==> src/rtl/i2c_pkg.sv <==
// Shared types and constants for the single-byte I2C master and its quarter-phase clock generator.
package i2c_pkg;

    typedef enum logic [3:0] {
        ST_IDLE,
        ST_START,
        ST_ADDR,
        ST_ADDR_ACK,
        ST_WRITE,
        ST_WRITE_ACK,
        ST_READ,
        ST_MACK,
        ST_STOP
    } i2c_state_e;

    localparam logic [1:0] Q0 = 2'd0;
    localparam logic [1:0] Q1 = 2'd1;
    localparam logic [1:0] Q2 = 2'd2;
    localparam logic [1:0] Q3 = 2'd3;

    localparam int unsigned CLK_DIV_DEFAULT = 125;

    localparam logic I2C_ACK  = 1'b0;
    localparam logic I2C_NACK = 1'b1;

endpackage

==> src/rtl/i2c_clk_gen.sv <==
// Quarter-bit timebase: CLK_DIV prescaler plus 2-bit quarter counter.
// Cleared while the master is idle; hold pins the prescaler at 0 (SCL stretching).
module i2c_clk_gen
    import i2c_pkg::*;
#(
    parameter int unsigned CLK_DIV = CLK_DIV_DEFAULT
) (
    input  logic       clk,
    input  logic       rst_n,
    input  logic       clr,
    input  logic       hold,
    output logic       q_tick,
    output logic [1:0] quarter
);

    localparam logic [11:0] CNT_MAX = 12'(CLK_DIV - 1);

    logic [11:0] cnt_q, cnt_d;
    logic [1:0]  quarter_q, quarter_d;

    assign q_tick  = !clr && !hold && (cnt_q == CNT_MAX);
    assign quarter = quarter_q;

    always_comb begin
        cnt_d     = cnt_q;
        quarter_d = quarter_q;
        if (clr) begin
            cnt_d     = '0;
            quarter_d = Q0;
        end else if (hold) begin
            cnt_d = '0;
        end else if (q_tick) begin
            cnt_d     = '0;
            quarter_d = quarter_q + 2'd1;
        end else begin
            cnt_d = cnt_q + 12'd1;
        end
    end

    always_ff @(posedge clk or negedge rst_n) begin
        if (!rst_n) begin
            cnt_q     <= '0;
            quarter_q <= Q0;
        end else begin
            cnt_q     <= cnt_d;
            quarter_q <= quarter_d;
        end
    end

endmodule

==> src/rtl/i2c_master.sv <==
// Single-byte I2C master: START, address+R/W, one data byte, ACK checks, STOP.
// Optional SCL stretching support (adds scl_in) when I2C_MASTER_CLK_STRETCH_EN is defined.
module i2c_master
    import i2c_pkg::*;
#(
    parameter int unsigned CLK_DIV = CLK_DIV_DEFAULT
) (
    input  logic       clk,
    input  logic       rst_n,
    input  logic       start,
    input  logic       rw,
    input  logic [6:0] slv_addr,
    input  logic [7:0] wdata,
    output logic       busy,
    output logic       done,
    output logic       ack_err,
    output logic [7:0] rdata,
    output logic       scl,
    input  logic       sda_in,
    output logic       sda_out
`ifdef I2C_MASTER_CLK_STRETCH_EN
    ,
    input  logic       scl_in
`endif
);

    localparam logic [2:0] LAST_BIT = 3'd7;

    i2c_state_e state_q, state_d;
    logic [7:0] shift_q, shift_d;
    logic [7:0] rx_q, rx_d;
    logic [7:0] wdata_q, wdata_d;
    logic [7:0] rdata_q, rdata_d;
    logic [2:0] bit_cnt_q, bit_cnt_d;
    logic       rw_q, rw_d;
    logic       ack_err_q, ack_err_d;
    logic       done_q, done_d;

    logic       q_tick;
    logic [1:0] quarter;
    logic       stretch_hold;
    logic       bit_end;
    logic       sample_pt;
    logic       scl_hi;

`ifdef I2C_MASTER_CLK_STRETCH_EN
    assign stretch_hold = (quarter == Q2) && !scl_in;
`else
    assign stretch_hold = 1'b0;
`endif

    i2c_clk_gen #(.CLK_DIV(CLK_DIV)) u_clk_gen (
        .clk     (clk),
        .rst_n   (rst_n),
        .clr     (state_q == ST_IDLE),
        .hold    (stretch_hold),
        .q_tick  (q_tick),
        .quarter (quarter)
    );

    assign bit_end   = q_tick && (quarter == Q3);
    assign sample_pt = q_tick && (quarter == Q2);
    assign scl_hi    = quarter[1];

    assign busy    = (state_q != ST_IDLE);
    assign done    = done_q;
    assign ack_err = ack_err_q;
    assign rdata   = rdata_q;

    always_comb begin
        state_d   = state_q;
        shift_d   = shift_q;
        rx_d      = rx_q;
        wdata_d   = wdata_q;
        rdata_d   = rdata_q;
        bit_cnt_d = bit_cnt_q;
        rw_d      = rw_q;
        ack_err_d = ack_err_q;
        done_d    = 1'b0;
        scl       = 1'b1;
        sda_out   = 1'b1;
        unique case (state_q)
            ST_IDLE: begin
                if (start) begin
                    state_d   = ST_START;
                    shift_d   = {slv_addr, rw};
                    rw_d      = rw;
                    wdata_d   = wdata;
                    bit_cnt_d = '0;
                    ack_err_d = 1'b0;
                end
            end
            ST_START: begin
                sda_out = ~quarter[1];
                if (bit_end) state_d = ST_ADDR;
            end
            ST_ADDR, ST_WRITE: begin
                scl     = scl_hi;
                sda_out = shift_q[7];
                if (bit_end) begin
                    shift_d   = {shift_q[6:0], 1'b0};
                    bit_cnt_d = bit_cnt_q + 3'd1;
                    if (bit_cnt_q == LAST_BIT)
                        state_d = (state_q == ST_ADDR) ? ST_ADDR_ACK : ST_WRITE_ACK;
                end
            end
            ST_ADDR_ACK: begin
                scl = scl_hi;
                if (sample_pt && (sda_in == I2C_NACK)) ack_err_d = 1'b1;
                // ack_err_q already holds this bit's sample by the q3 decision point
                if (bit_end) begin
                    if (ack_err_q) begin
                        state_d = ST_STOP;
                    end else if (rw_q) begin
                        state_d = ST_READ;
                    end else begin
                        state_d = ST_WRITE;
                        shift_d = wdata_q;
                    end
                end
            end
            ST_WRITE_ACK: begin
                scl = scl_hi;
                if (sample_pt && (sda_in == I2C_NACK)) ack_err_d = 1'b1;
                if (bit_end) state_d = ST_STOP;
            end
            ST_READ: begin
                scl = scl_hi;
                if (sample_pt) rx_d = {rx_q[6:0], sda_in};
                if (bit_end) begin
                    bit_cnt_d = bit_cnt_q + 3'd1;
                    if (bit_cnt_q == LAST_BIT) state_d = ST_MACK;
                end
            end
            ST_MACK: begin
                scl     = scl_hi;
                sda_out = I2C_NACK;
                if (bit_end) state_d = ST_STOP;
            end
            ST_STOP: begin
                scl     = scl_hi;
                sda_out = (quarter == Q3);
                if (bit_end) begin
                    state_d = ST_IDLE;
                    done_d  = 1'b1;
                    if (rw_q && !ack_err_q) rdata_d = rx_q;
                end
            end
            default: state_d = ST_IDLE;
        endcase
    end

    always_ff @(posedge clk or negedge rst_n) begin
        if (!rst_n) begin
            state_q   <= ST_IDLE;
            shift_q   <= '0;
            rx_q      <= '0;
            wdata_q   <= '0;
            rdata_q   <= '0;
            bit_cnt_q <= '0;
            rw_q      <= 1'b0;
            ack_err_q <= 1'b0;
            done_q    <= 1'b0;
        end else begin
            state_q   <= state_d;
            shift_q   <= shift_d;
            rx_q      <= rx_d;
            wdata_q   <= wdata_d;
            rdata_q   <= rdata_d;
            bit_cnt_q <= bit_cnt_d;
            rw_q      <= rw_d;
            ack_err_q <= ack_err_d;
            done_q    <= done_d;
        end
    end

endmodule

==> config.mk <==
export PLATFORM = ihp-sg13g2
export DESIGN_NAME = i2c_master
export DESIGN_NICKNAME = d
export VERILOG_FILES = /design/src/rtl/i2c_pkg.sv /design/src/rtl/i2c_clk_gen.sv /design/src/rtl/i2c_master.sv
export SDC_FILE = /design/constraint.sdc
export NUM_CORES = 1
export LEC_CHECK = 0
export ABC_AREA = 1
export BUFFER_PORTS_ARGS = -buffer_cell sg13g2_buf_2
export CAP_MARGIN = 0
export CORE_AREA = 24 24 144 147
export DETAILED_ROUTE_END_ITERATION = 8
export DIE_AREA = 0 0 168 171
export GPL_TIMING_DRIVEN = 0
export SKIP_CTS_REPAIR_TIMING = 1
export SKIP_LAST_GASP = 1
export SLEW_MARGIN = 20
export SYNTH_ARGS = -nofsm -noshare
export SYNTH_HDL_FRONTEND = slang
export SYNTH_SLANG_ARGS = --single-unit
==> constraint.sdc <==
create_clock -name clk -period 1.5 [get_ports clk]
set_input_delay 0.375 -clock clk [delete_from_list [all_inputs] [get_ports clk]]
set_output_delay 0.375 -clock clk [all_outputs]
set_load 0.03 [all_outputs]
==> impl_metrics.py, run 1 <==
metrics = {
    "synth": {
        "yosysSeqAreaShare": 0.558,
        "synthCells": 313,
        "ys_seq_elements": 56,
        "ys_types": 27,
        "netlist_area_um2": 4910,
        "syn_avg_cell_area_um2": 15.7,
        "yosysWarnings": 1,
        "synth_fp_nets": 333,
    },
    "die": {
        "die_w_um": 168,
        "n_tap_cell": 0,
        "initial_core_util": 0.349,
        "die_h_um": 171,
        "core_um2": 14100,
        "ios": 33,
        "dieArea_um2": 28700,
        "rows": 31,
    },
    "worst_setup_path": {
        "cp_slowest_cell": "dfrbpq_2",
        "rrSetupSlack_ps": 90,
        "start_kind": "flop",
        "r2r-start": "state_q[2]$_DFFE_PN0P_",
        "path_class": "reg -> out",
        "critical_path_peak_fanout": 7,
        "cp-end-kind": "output pin",
        "path_cells": "nor2_2, nand3_1, nand2_2, buf_8, nor2_2, nand2_2, nand4_1, buf_2",
        "max_stage_delay_ps": 230,
        "r2r_cells": 12,
        "worstPathArrival_ps": 1260,
        "cp.required_ps": 1120,
        "r2r_end": "shift_q[0]$_DFFE_PN0P_",
    },
    "cts": {
        "tritoncts": "built",
        "ctsHtreeMaxLevel": 3,
        "path_clk_slew_ps": 50,
        "cts-root-buf": "buf_4",
        "cts.sinks": 56,
        "insertion_delay_ps": 240,
        "cts_buffers": 9,
        "clockBufferDepth": 2,
    },
    "sta": {
        "finalCritPeriodShare": 1.09,
        "hold_slack_ps": 276,
        "fin_crit_ps": 1640,
        "skew_ps": 5.91,
        "rsz0062_at_grt": "true",
        "max_freq_mhz": 611,
        "relSlewSlack": 0.900,
        "tns_ps": -203,
        "drv_slew": 0,
        "finalWorstSetupSlack_ps": -136,
        "hold_violations": 0,
        "setup_viol": 2,
        "worstMarginPinSlew_ps": 250,
        "fanout_violations": 0,
    },
    "placed_design": {
        "place_congestion": 0.483,
        "dp_hpwl_um": 6670,
        "placed_area_um2": 5330,
        "place_ws_ps": -273,
        "placedCellCount": 362,
        "portBuffers": 32,
    },
    "layout": {
        "antenna-diode-count": 0,
        "final_cells": 404,
        "fin_nets": 426,
        "fin_util": 0.412,
        "area_growth_pct": 17.9,
        "drive_gt1_frac": 0.186,
        "fin_area_um2": 5800,
    },
    "run_status": {
        "outcome": "complete, but fails checks",
        "failed_checks": "setup timing",
    },
    "grt": {
        "first_global_vias": 2304,
        "grt_overflow": 0,
        "grt_pass1_wl_um": 13700,
        "antenna_found_initial": 0,
        "grt_max_degree": 9,
        "track_usage": 0.0421,
    },
    "detailed_routing": {
        "firstDrtPassIters": 4,
        "detail_route.wl_per_cell_um": 22.6,
        "avgViaCountPerCell": 5.75,
        "final_antenna_net_count": 0,
        "drtIter0Drc": 106,
        "drc": 0,
        "num_vias": 2323,
        "wirelength_um": 9110,
    },
    "power_and_ir_drop": {
        "p_leak_nw": 537,
        "p_per_area_nw_per_um2": 858,
        "ir_drop_mv": 11.6,
        "p_total_mw": 4.97,
    },
    "job": {
        "cap_viol_max_count": 0,
    },
    "min_path": {
        "hold_path_class": "reg -> reg",
        "hp-start": "u_clk_gen.cnt_q[0]$_DFF_PN0_",
        "holdPathEnd": "u_clk_gen.cnt_q[0]$_DFF_PN0_",
        "holdPathStages": 1,
    },
}
metal layers:
layer / wire length, um / global-route usage / up-vias
Metal4: 134 / 0 / 0
Metal1: - / - / 1243
Metal2: 4820 / 0.0997 / 1052
Metal5: 0 / 0 / -
Metal3: 4160 / 0.0716 / 28
Yosys cell counts (all sizes together):
master | n | area, um^2
a21o | 1 | 12.7
a21oi | 12 | 109
a22oi | 1 | 10.8
and2 | 2 | 18.1
buf | 5 | 78.0
dfrbpq | 56 | 2740
inv | 31 | 176
mux2 | 8 | 145
nand2 | 94 | 708
nand2b | 2 | 18.1
nand3 | 16 | 145
nand3b | 1 | 12.7
nand4 | 2 | 21.8
nor2 | 32 | 247
nor2b | 4 | 36.3
nor3 | 12 | 116
nor4 | 1 | 10.9
o21ai | 32 | 290
xor2 | 1 | 14.5
cells in the final DEF, fill, tap and decap left out:
cell type  synthesis  final
a21o_1             1      1
a21oi_1           12     12
a22oi_1            1      1
and2_1             2      2
buf_1              1     44
buf_2              1     35
buf_4              1     12
buf_8              2      5
dfrbpq_1          56     52
dfrbpq_2           0      4
inv_1             29     28
inv_2              1      2
inv_4              1      1
mux2_1             8      8
nand2_1           87     85
nand2_2            7      9
nand2b_1           2      2
nand3_1           16     16
nand3b_1           1      1
nand4_1            2      2
nor2_1            28     27
nor2_2             4      5
nor2b_1            4      4
nor3_1            11     11
nor3_2             1      1
nor4_2             0      1
o21ai_1           32     32
xor2_1             1      1
where the power goes:
part           internal, mW  switching [mW]
clock network         0.221           0.304
logic                 0.757            1.01
registers              2.53           0.145
layout make-up:
class                   instances  area, um^2
multi-input cells             221        1940
fillers                       902        8270
clock buffers                   9         131
plain buffers                   5        83.5
flip-flops and latches         56        2750
repair buffers                 82         715
inverters                      31         178
state kept, by name, summed over array words and instances (netlist names), 2 cells and up:
register	flops
shift_q	8
u_clk_gen.cnt_q	12
wdata_q	8
state_q	4
u_clk_gen.quarter	2
rdata	8
rx_q	8
bit_cnt_q	3
logic make-up after synthesis:
logic type,Yosys count,share of synthesized area
AO/OA/AOI/OAI,46,0.0860
XOR/XNOR,1,0.00295
buffers and inverters,36,0.0517
flip-flops,56,0.558
multiplexers,8,0.0295
AND/OR/NAND/NOR,166,0.271
critical path, delay by kind of cell, from the launching register on:
family                 cells  cell delay (ps)
AND/OR/NAND/NOR            6              560
buffers and inverters      2              240
flip-flops                 1              230
worst max path at each step:
stage	start	to	slack, ps	depth (start not counted)
floorplan	state_q[0]$_DFFE_PN0P_	sda_out	210	6
global placement	state_q[0]$_DFFE_PN0P_	sda_out	30	7
detailed placement	state_q[2]$_DFFE_PN0P_	shift_q[0]$_DFFE_PN0P_	-270	11
CTS	state_q[0]$_DFFE_PN0P_	sda_out	-360	8
global route	state_q[0]$_DFFE_PN0P_	sda_out	-250	8
finish	state_q[0]$_DFFE_PN0P_	sda_out	-140	8
Note: power is estimated with default switching activity, not from simulation.
==> run 2, diff against run 1 <==
--- a/config.mk
+++ b/config.mk
@@ -5,12 +5,12 @@
 export SDC_FILE = /design/constraint.sdc
 export NUM_CORES = 1
 export LEC_CHECK = 0
-export ABC_AREA = 1
+export ABC_AREA = 0
 export BUFFER_PORTS_ARGS = -buffer_cell sg13g2_buf_2
 export CAP_MARGIN = 0
-export CORE_AREA = 24 24 144 147
+export CORE_AREA = 24 24 145 148
 export DETAILED_ROUTE_END_ITERATION = 8
-export DIE_AREA = 0 0 168 171
+export DIE_AREA = 0 0 169 172
 export GPL_TIMING_DRIVEN = 0
 export SKIP_CTS_REPAIR_TIMING = 1
 export SKIP_LAST_GASP = 1
==> impl_metrics.py, run 2 <==
metrics = {
    "die": {
        "initial_core_util": 0.344,
        "dieArea_um2": 29100,
        "rows": 32,
        "n_tap_cell": 0,
        "die_w_um": 169,
        "die_h_um": 172,
        "core_um2": 14600,
        "ios": 33,
    },
    "sta": {
        "finalWorstSetupSlack_ps": -113,
        "finalCritPeriodShare": 1.08,
        "hold_violations": 0,
        "rsz0062_at_grt": "true",
        "skew_ps": 5.71,
        "relSlewSlack": 0.846,
        "max_freq_mhz": 620,
        "hold_slack_ps": 318,
        "fanout_violations": 0,
        "setup_viol": 1,
        "fin_crit_ps": 1610,
        "worstMarginPinSlew_ps": 387,
        "drv_slew": 0,
    },
    "worst_setup_path": {
        "cp.required_ps": 1120,
        "critPathMostFrequentCell": "buf_4",
        "path_cells": "buf_4, buf_2, nor2b_1, a22oi_1, o21ai_1, a21oi_2, buf_4",
        "cp_slowest_cell": "dfrbpq_1",
        "start_kind": "flop",
        "cp-end-kind": "output pin",
        "crit_family": "buffers and inverters",
        "path_class": "reg -> out",
        "max_stage_delay_ps": 220,
        "worstPathArrival_ps": 1240,
        "critical_path_peak_fanout": 8,
        "cp_num_buf_inv": 3,
    },
    "power_and_ir_drop": {
        "p_total_mw": 2.54,
        "p_leak_nw": 574,
        "p_per_area_nw_per_um2": 431,
        "ir_drop_mv": 4.84,
    },
    "detailed_routing": {
        "drc": 0,
        "detail_route.wl_per_cell_um": 28.1,
        "wl_metal4_um": 443,
        "wirelength_um": 9290,
        "final_antenna_net_count": 0,
        "firstDrtPassIters": 4,
        "avgViaCountPerCell": 6.50,
        "num_vias": 2150,
        "drtIter0Drc": 126,
        "wl_metal3_um": 3790,
        "wl_metal2_um": 5060,
    },
    "layout": {
        "drive_gt1_frac": 0.211,
        "layout_commonest_cell": "dfrbpq_1",
        "antenna-diode-count": 0,
        "fin_nets": 353,
        "regArea_um2": 2750,
        "largest_reg_flops": 12,
        "layout_common_cells": "dfrbpq_1 (55), mux2_1 (40), buf_2 (35), buf_1 (28), nand2_1 (24)",
        "regMostFlops": "u_clk_gen.cnt_q",
        "area_growth_pct": 17.2,
        "multiInputGateArea_um2": 2180,
        "final.fill_count": 909,
        "final_cells": 331,
    },
    "synth": {
        "yosysTopAreaCell": "dfrbpq_1",
        "synthMuxAreaShare": 0.144,
        "synth_compound_area_frac": 0.0620,
        "synth_area_leaders": "dfrbpq_1 (55%), mux2_1 (14%), nand2_1 (3.5%)",
        "synthCells": 258,
        "yosysWarnings": 1,
        "synthTopCellsByCount": "dfrbpq_1 (56), mux2_1 (40), nand2_1 (24), nor2_1 (23)",
        "synth_most_common_cell": "dfrbpq_1",
        "ys_seq_elements": 56,
        "synth_comb_area_leader": "simple AND/OR/NAND/NOR gates",
        "netlist_area_um2": 5030,
        "ys_types": 30,
        "synthFlopType": "dfrbpq_1",
        "yosysSeqAreaShare": 0.546,
        "synth_xor_area_frac": 0.0404,
        "synth-simple-area-share": 0.179,
        "synth_fp_nets": 278,
        "syn_avg_cell_area_um2": 19.5,
        "synth_top_area_frac": 0.546,
    },
    "grt": {
        "grt_max_degree": 9,
        "grt_pass1_wl_um": 14500,
        "track_usage": 0.0450,
        "first_global_vias": 2168,
        "antenna_found_initial": 0,
        "grt_overflow": 0,
    },
    "cts": {
        "ctsHtreeMaxLevel": 3,
        "cts.sinks": 56,
        "path_clk_slew_ps": 50,
        "clockBufferDepth": 2,
        "insertion_delay_ps": 250,
        "tritoncts": "built",
        "cts_buffers": 9,
        "cts-root-buf": "buf_4",
    },
    "job": {
        "cap_viol_max_count": 0,
    },
    "placed_design": {
        "dp_hpwl_um": 6730,
        "placedCellCount": 308,
        "portBuffers": 32,
        "place_congestion": 0.480,
    },
    "run_status": {
        "failed_checks": "setup timing",
        "outcome": "complete, but fails checks",
    },
    "min_path": {
        "hold_path_class": "in -> reg",
    },
}
## run 2: cells by family (layout without fill, tap and decap cells)
| kind of cell | count (synthesis) | in the layout |
|---|---|---|
| buffers and inverters | 19 | 92 |
| xor gates and xnor gates | 14 | 14 |
| AOI/OAI and AO/OA | 31 | 31 |
| and+or+nand+nor | 98 | 98 |
| DFF | 56 | 56 |
| muxes | 40 | 40 |
## run 2: cell type report
class                      count  share of cell area
inverter                       7             0.00739
sequential                    56               0.466
clock buffer                   9              0.0222
timing repair buffer          67               0.117
buffer                         9              0.0176
multi-input combinational    183               0.370
## run 2: routing by layer
layer	track usage	up-vias	share of wire
Metal5	0	-	0
Metal4	0	0	0.048
Metal3	0.0669	62	0.41
Metal2	0.120	981	0.54
Metal1	-	1107	-
## run 2: worst paths after layout
kind,startpoint,endpoint,slack (ps),cells after the start
worst max-delay path,state_q[1]$_DFFE_PN0P_,sda_out,-110,7
min in group asynchronous,rst_n,wdata_q[6]$_DFFE_PN0P_,560,2
worst min-delay path,wdata[6],wdata_q[6]$_DFFE_PN0P_,320,2
max in group asynchronous,rst_n,rx_q[5]$_DFFE_PN0P_,600,4
worst min register to register,rdata[5]$_DFFE_PN0P_,rdata[5]$_DFFE_PN0P_,320,1
worst max register to register,u_clk_gen.cnt_q[1]$_DFF_PN0_,state_q[0]$_DFFE_PN0P_,50,6
## run 2: metrics by stage
step,setup slack (ps),cell area (um^2),TNS [ps],utilization
floorplan,106,5030,0,-
global placement,-107,5320,-1930,0.363
detailed placement,-253,5450,-2600,0.372
CTS,-545,5580,-3880,0.381
global route,-250,5890,-484,0.403
finish,-113,5890,-113,0.403
## run 2: report_power, final
part	switching [mW]	internal (mW)
logic	0.0295	0.0181
clock network	0.316	0.222
registers	0	1.95
==> run 3, diff against run 2 <==
--- a/config.mk
+++ b/config.mk
@@ -6,7 +6,7 @@
 export NUM_CORES = 1
 export LEC_CHECK = 0
 export ABC_AREA = 0
-export BUFFER_PORTS_ARGS = -buffer_cell sg13g2_buf_2
+export BUFFER_PORTS_ARGS = -buffer_cell sg13g2_buf_4
 export CAP_MARGIN = 0
 export CORE_AREA = 24 24 145 148
 export DETAILED_ROUTE_END_ITERATION = 8
==> impl_metrics.py, run 3 (same netlist as run 2, synthesis figures left out) <==
metrics = {
    "cts": {
        "tritoncts": "built",
        "path_clk_slew_ps": 50,
        "cts-root-buf": "buf_4",
        "cts.sinks": 56,
        "clockBufferDepth": 2,
        "ctsHtreeMaxLevel": 3,
        "insertion_delay_ps": 240,
        "cts_buffers": 9,
    },
    "sta": {
        "finalWorstSetupSlack_ps": -127,
        "fanout_violations": 0,
        "drv_slew": 0,
        "rsz0062_at_grt": "true",
        "setup_viol": 2,
        "fin_crit_ps": 1630,
        "hold_violations": 0,
        "relSlewSlack": 0.844,
        "skew_ps": 5.44,
        "max_freq_mhz": 615,
        "finalCritPeriodShare": 1.08,
        "hold_slack_ps": 318,
        "worstMarginPinSlew_ps": 391,
    },
    "power_and_ir_drop": {
        "p_per_area_nw_per_um2": 416,
        "comb_power_share": 0.023,
        "seqPwrFrac": 0.769,
        "ir_drop_mv": 4.48,
        "p_sw_mw": 0.337,
        "switching_share": 0.133,
        "p_leak_nw": 568,
        "clkPwrFrac": 0.208,
        "p_int_mw": 2.20,
    },
    "placed_design": {
        "place_congestion": 0.478,
        "place_ws_ps": -252,
        "dp_hpwl_um": 6610,
        "placed_area_um2": 5630,
        "portBuffers": 32,
    },
    "layout": {
        "antenna-diode-count": 0,
        "final.fill_count": 886,
        "layout_commonest_cell": "dfrbpq_1",
        "fin_nets": 361,
        "drive_gt1_frac": 0.209,
        "layout_common_cells": "dfrbpq_1 (54), buf_4 (42), mux2_1 (40), buf_1 (35), nand2_1 (24)",
        "regMostFlops": "u_clk_gen.cnt_q",
        "area_growth_pct": 21.4,
        "multiInputGateArea_um2": 2180,
        "largest_reg_flops": 12,
        "fin_area_um2": 6100,
        "regArea_um2": 2750,
    },
    "detailed_routing": {
        "detail_route.wl_per_cell_um": 26.8,
        "wirelength_um": 9100,
        "avgViaCountPerCell": 6.42,
        "num_vias": 2177,
        "firstDrtPassIters": 4,
        "drtIter0Drc": 109,
        "drc": 0,
        "final_antenna_net_count": 0,
    },
    "worst_setup_path": {
        "start_kind": "flop",
        "cp.required_ps": 1120,
        "path_cells": "buf_1, buf_2, or2_1, buf_1, nor4_2, a21oi_2, buf_8",
        "worstPathArrival_ps": 1250,
        "cp-end-kind": "output pin",
        "cp_slowest_cell": "dfrbpq_1",
        "max_stage_delay_ps": 210,
        "critical_path_peak_fanout": 8,
        "critPathMostFrequentCell": "buf_1",
        "path_class": "reg -> out",
    },
    "die": {
        "die_w_um": 169,
        "core_um2": 14600,
        "dieArea_um2": 29100,
        "initial_core_util": 0.344,
        "ios": 33,
        "rows": 32,
        "n_tap_cell": 0,
        "die_h_um": 172,
    },
    "job": {
        "cap_viol_max_count": 0,
    },
    "grt": {
        "track_usage": 0.0432,
        "grt_overflow": 0,
        "grt_max_degree": 9,
        "grt_pass1_wl_um": 14000,
        "antenna_found_initial": 0,
        "first_global_vias": 2182,
    },
    "run_status": {
        "outcome": "complete, but fails checks",
        "failed_checks": "setup timing",
    },
    "min_path": {
        "hold_path_class": "in -> reg",
    },
}
-- run 3: path summary, 6_finish.rpt --
kind / slack (ps) / to / start / depth (start not counted)
worst min register to register: 320 / rx_q[7]$_DFFE_PN0P_ / rx_q[7]$_DFFE_PN0P_ / 1
worst max register to register: 50 / shift_q[1]$_DFFE_PN0P_ / u_clk_gen.cnt_q[1]$_DFF_PN0_ / 7
max in group asynchronous: 470 / rx_q[5]$_DFFE_PN0P_ / rst_n / 5
worst min-delay path: 320 / wdata_q[3]$_DFFE_PN0P_ / wdata[3] / 2
min in group asynchronous: 660 / shift_q[7]$_DFFE_PN0P_ / rst_n / 3
worst max-delay path: -130 / sda_out / state_q[2]$_DFFE_PN0P_ / 7
-- run 3: per-stage QoR --
| step | total power [mW] | std cells | setup TNS (ps) | utilization |
|---|---|---|---|---|
| floorplan | 1.99 | 258 | 0 | - |
| global placement | 2.03 | 290 | -1670 | 0.375 |
| detailed placement | 2.04 | 309 | -2520 | 0.385 |
| CTS | 2.56 | 318 | -3970 | 0.394 |
| global route | 2.62 | 339 | -474 | 0.417 |
| finish | 2.54 | 339 | -213 | 0.417 |
-- run 3: routing by layer --
metal / wire length (um) / up-vias / share of wire / track usage
Metal2: 4980 / 1008 / 0.55 / 0.115
Metal4: 194 / 0 / 0.021 / 0
Metal3: 3920 / 42 / 0.43 / 0.0643
Metal5: 0 / - / 0 / 0
Metal1: - / 1127 / - / -
-- run 3: power by group through the flow --
stage               logic (mW)  clock network [mW]  registers [mW]
finish                  0.0580               0.530            1.95
global route            0.0644               0.608            1.95
detailed placement      0.0592                   0            1.98
global placement        0.0524                   0            1.98
CTS                     0.0594               0.553            1.95
floorplan              0.00463                   0            1.98
-- run 3: critical path: cells and delay by family, from the launching register on --
kind            cells  cell delay (ps)
simple gates        2              250
flops               1              210
buf+inv             4              470
compound gates      1               70
-- run 3: area by class of cell --
cell class	count	area share
Clock buffer	9	0.0214
Multi-Input combinational cell	183	0.357
Buffer	9	0.0146
Inverter	7	0.00654
Timing Repair Buffer	75	0.151
Sequential cell	56	0.450
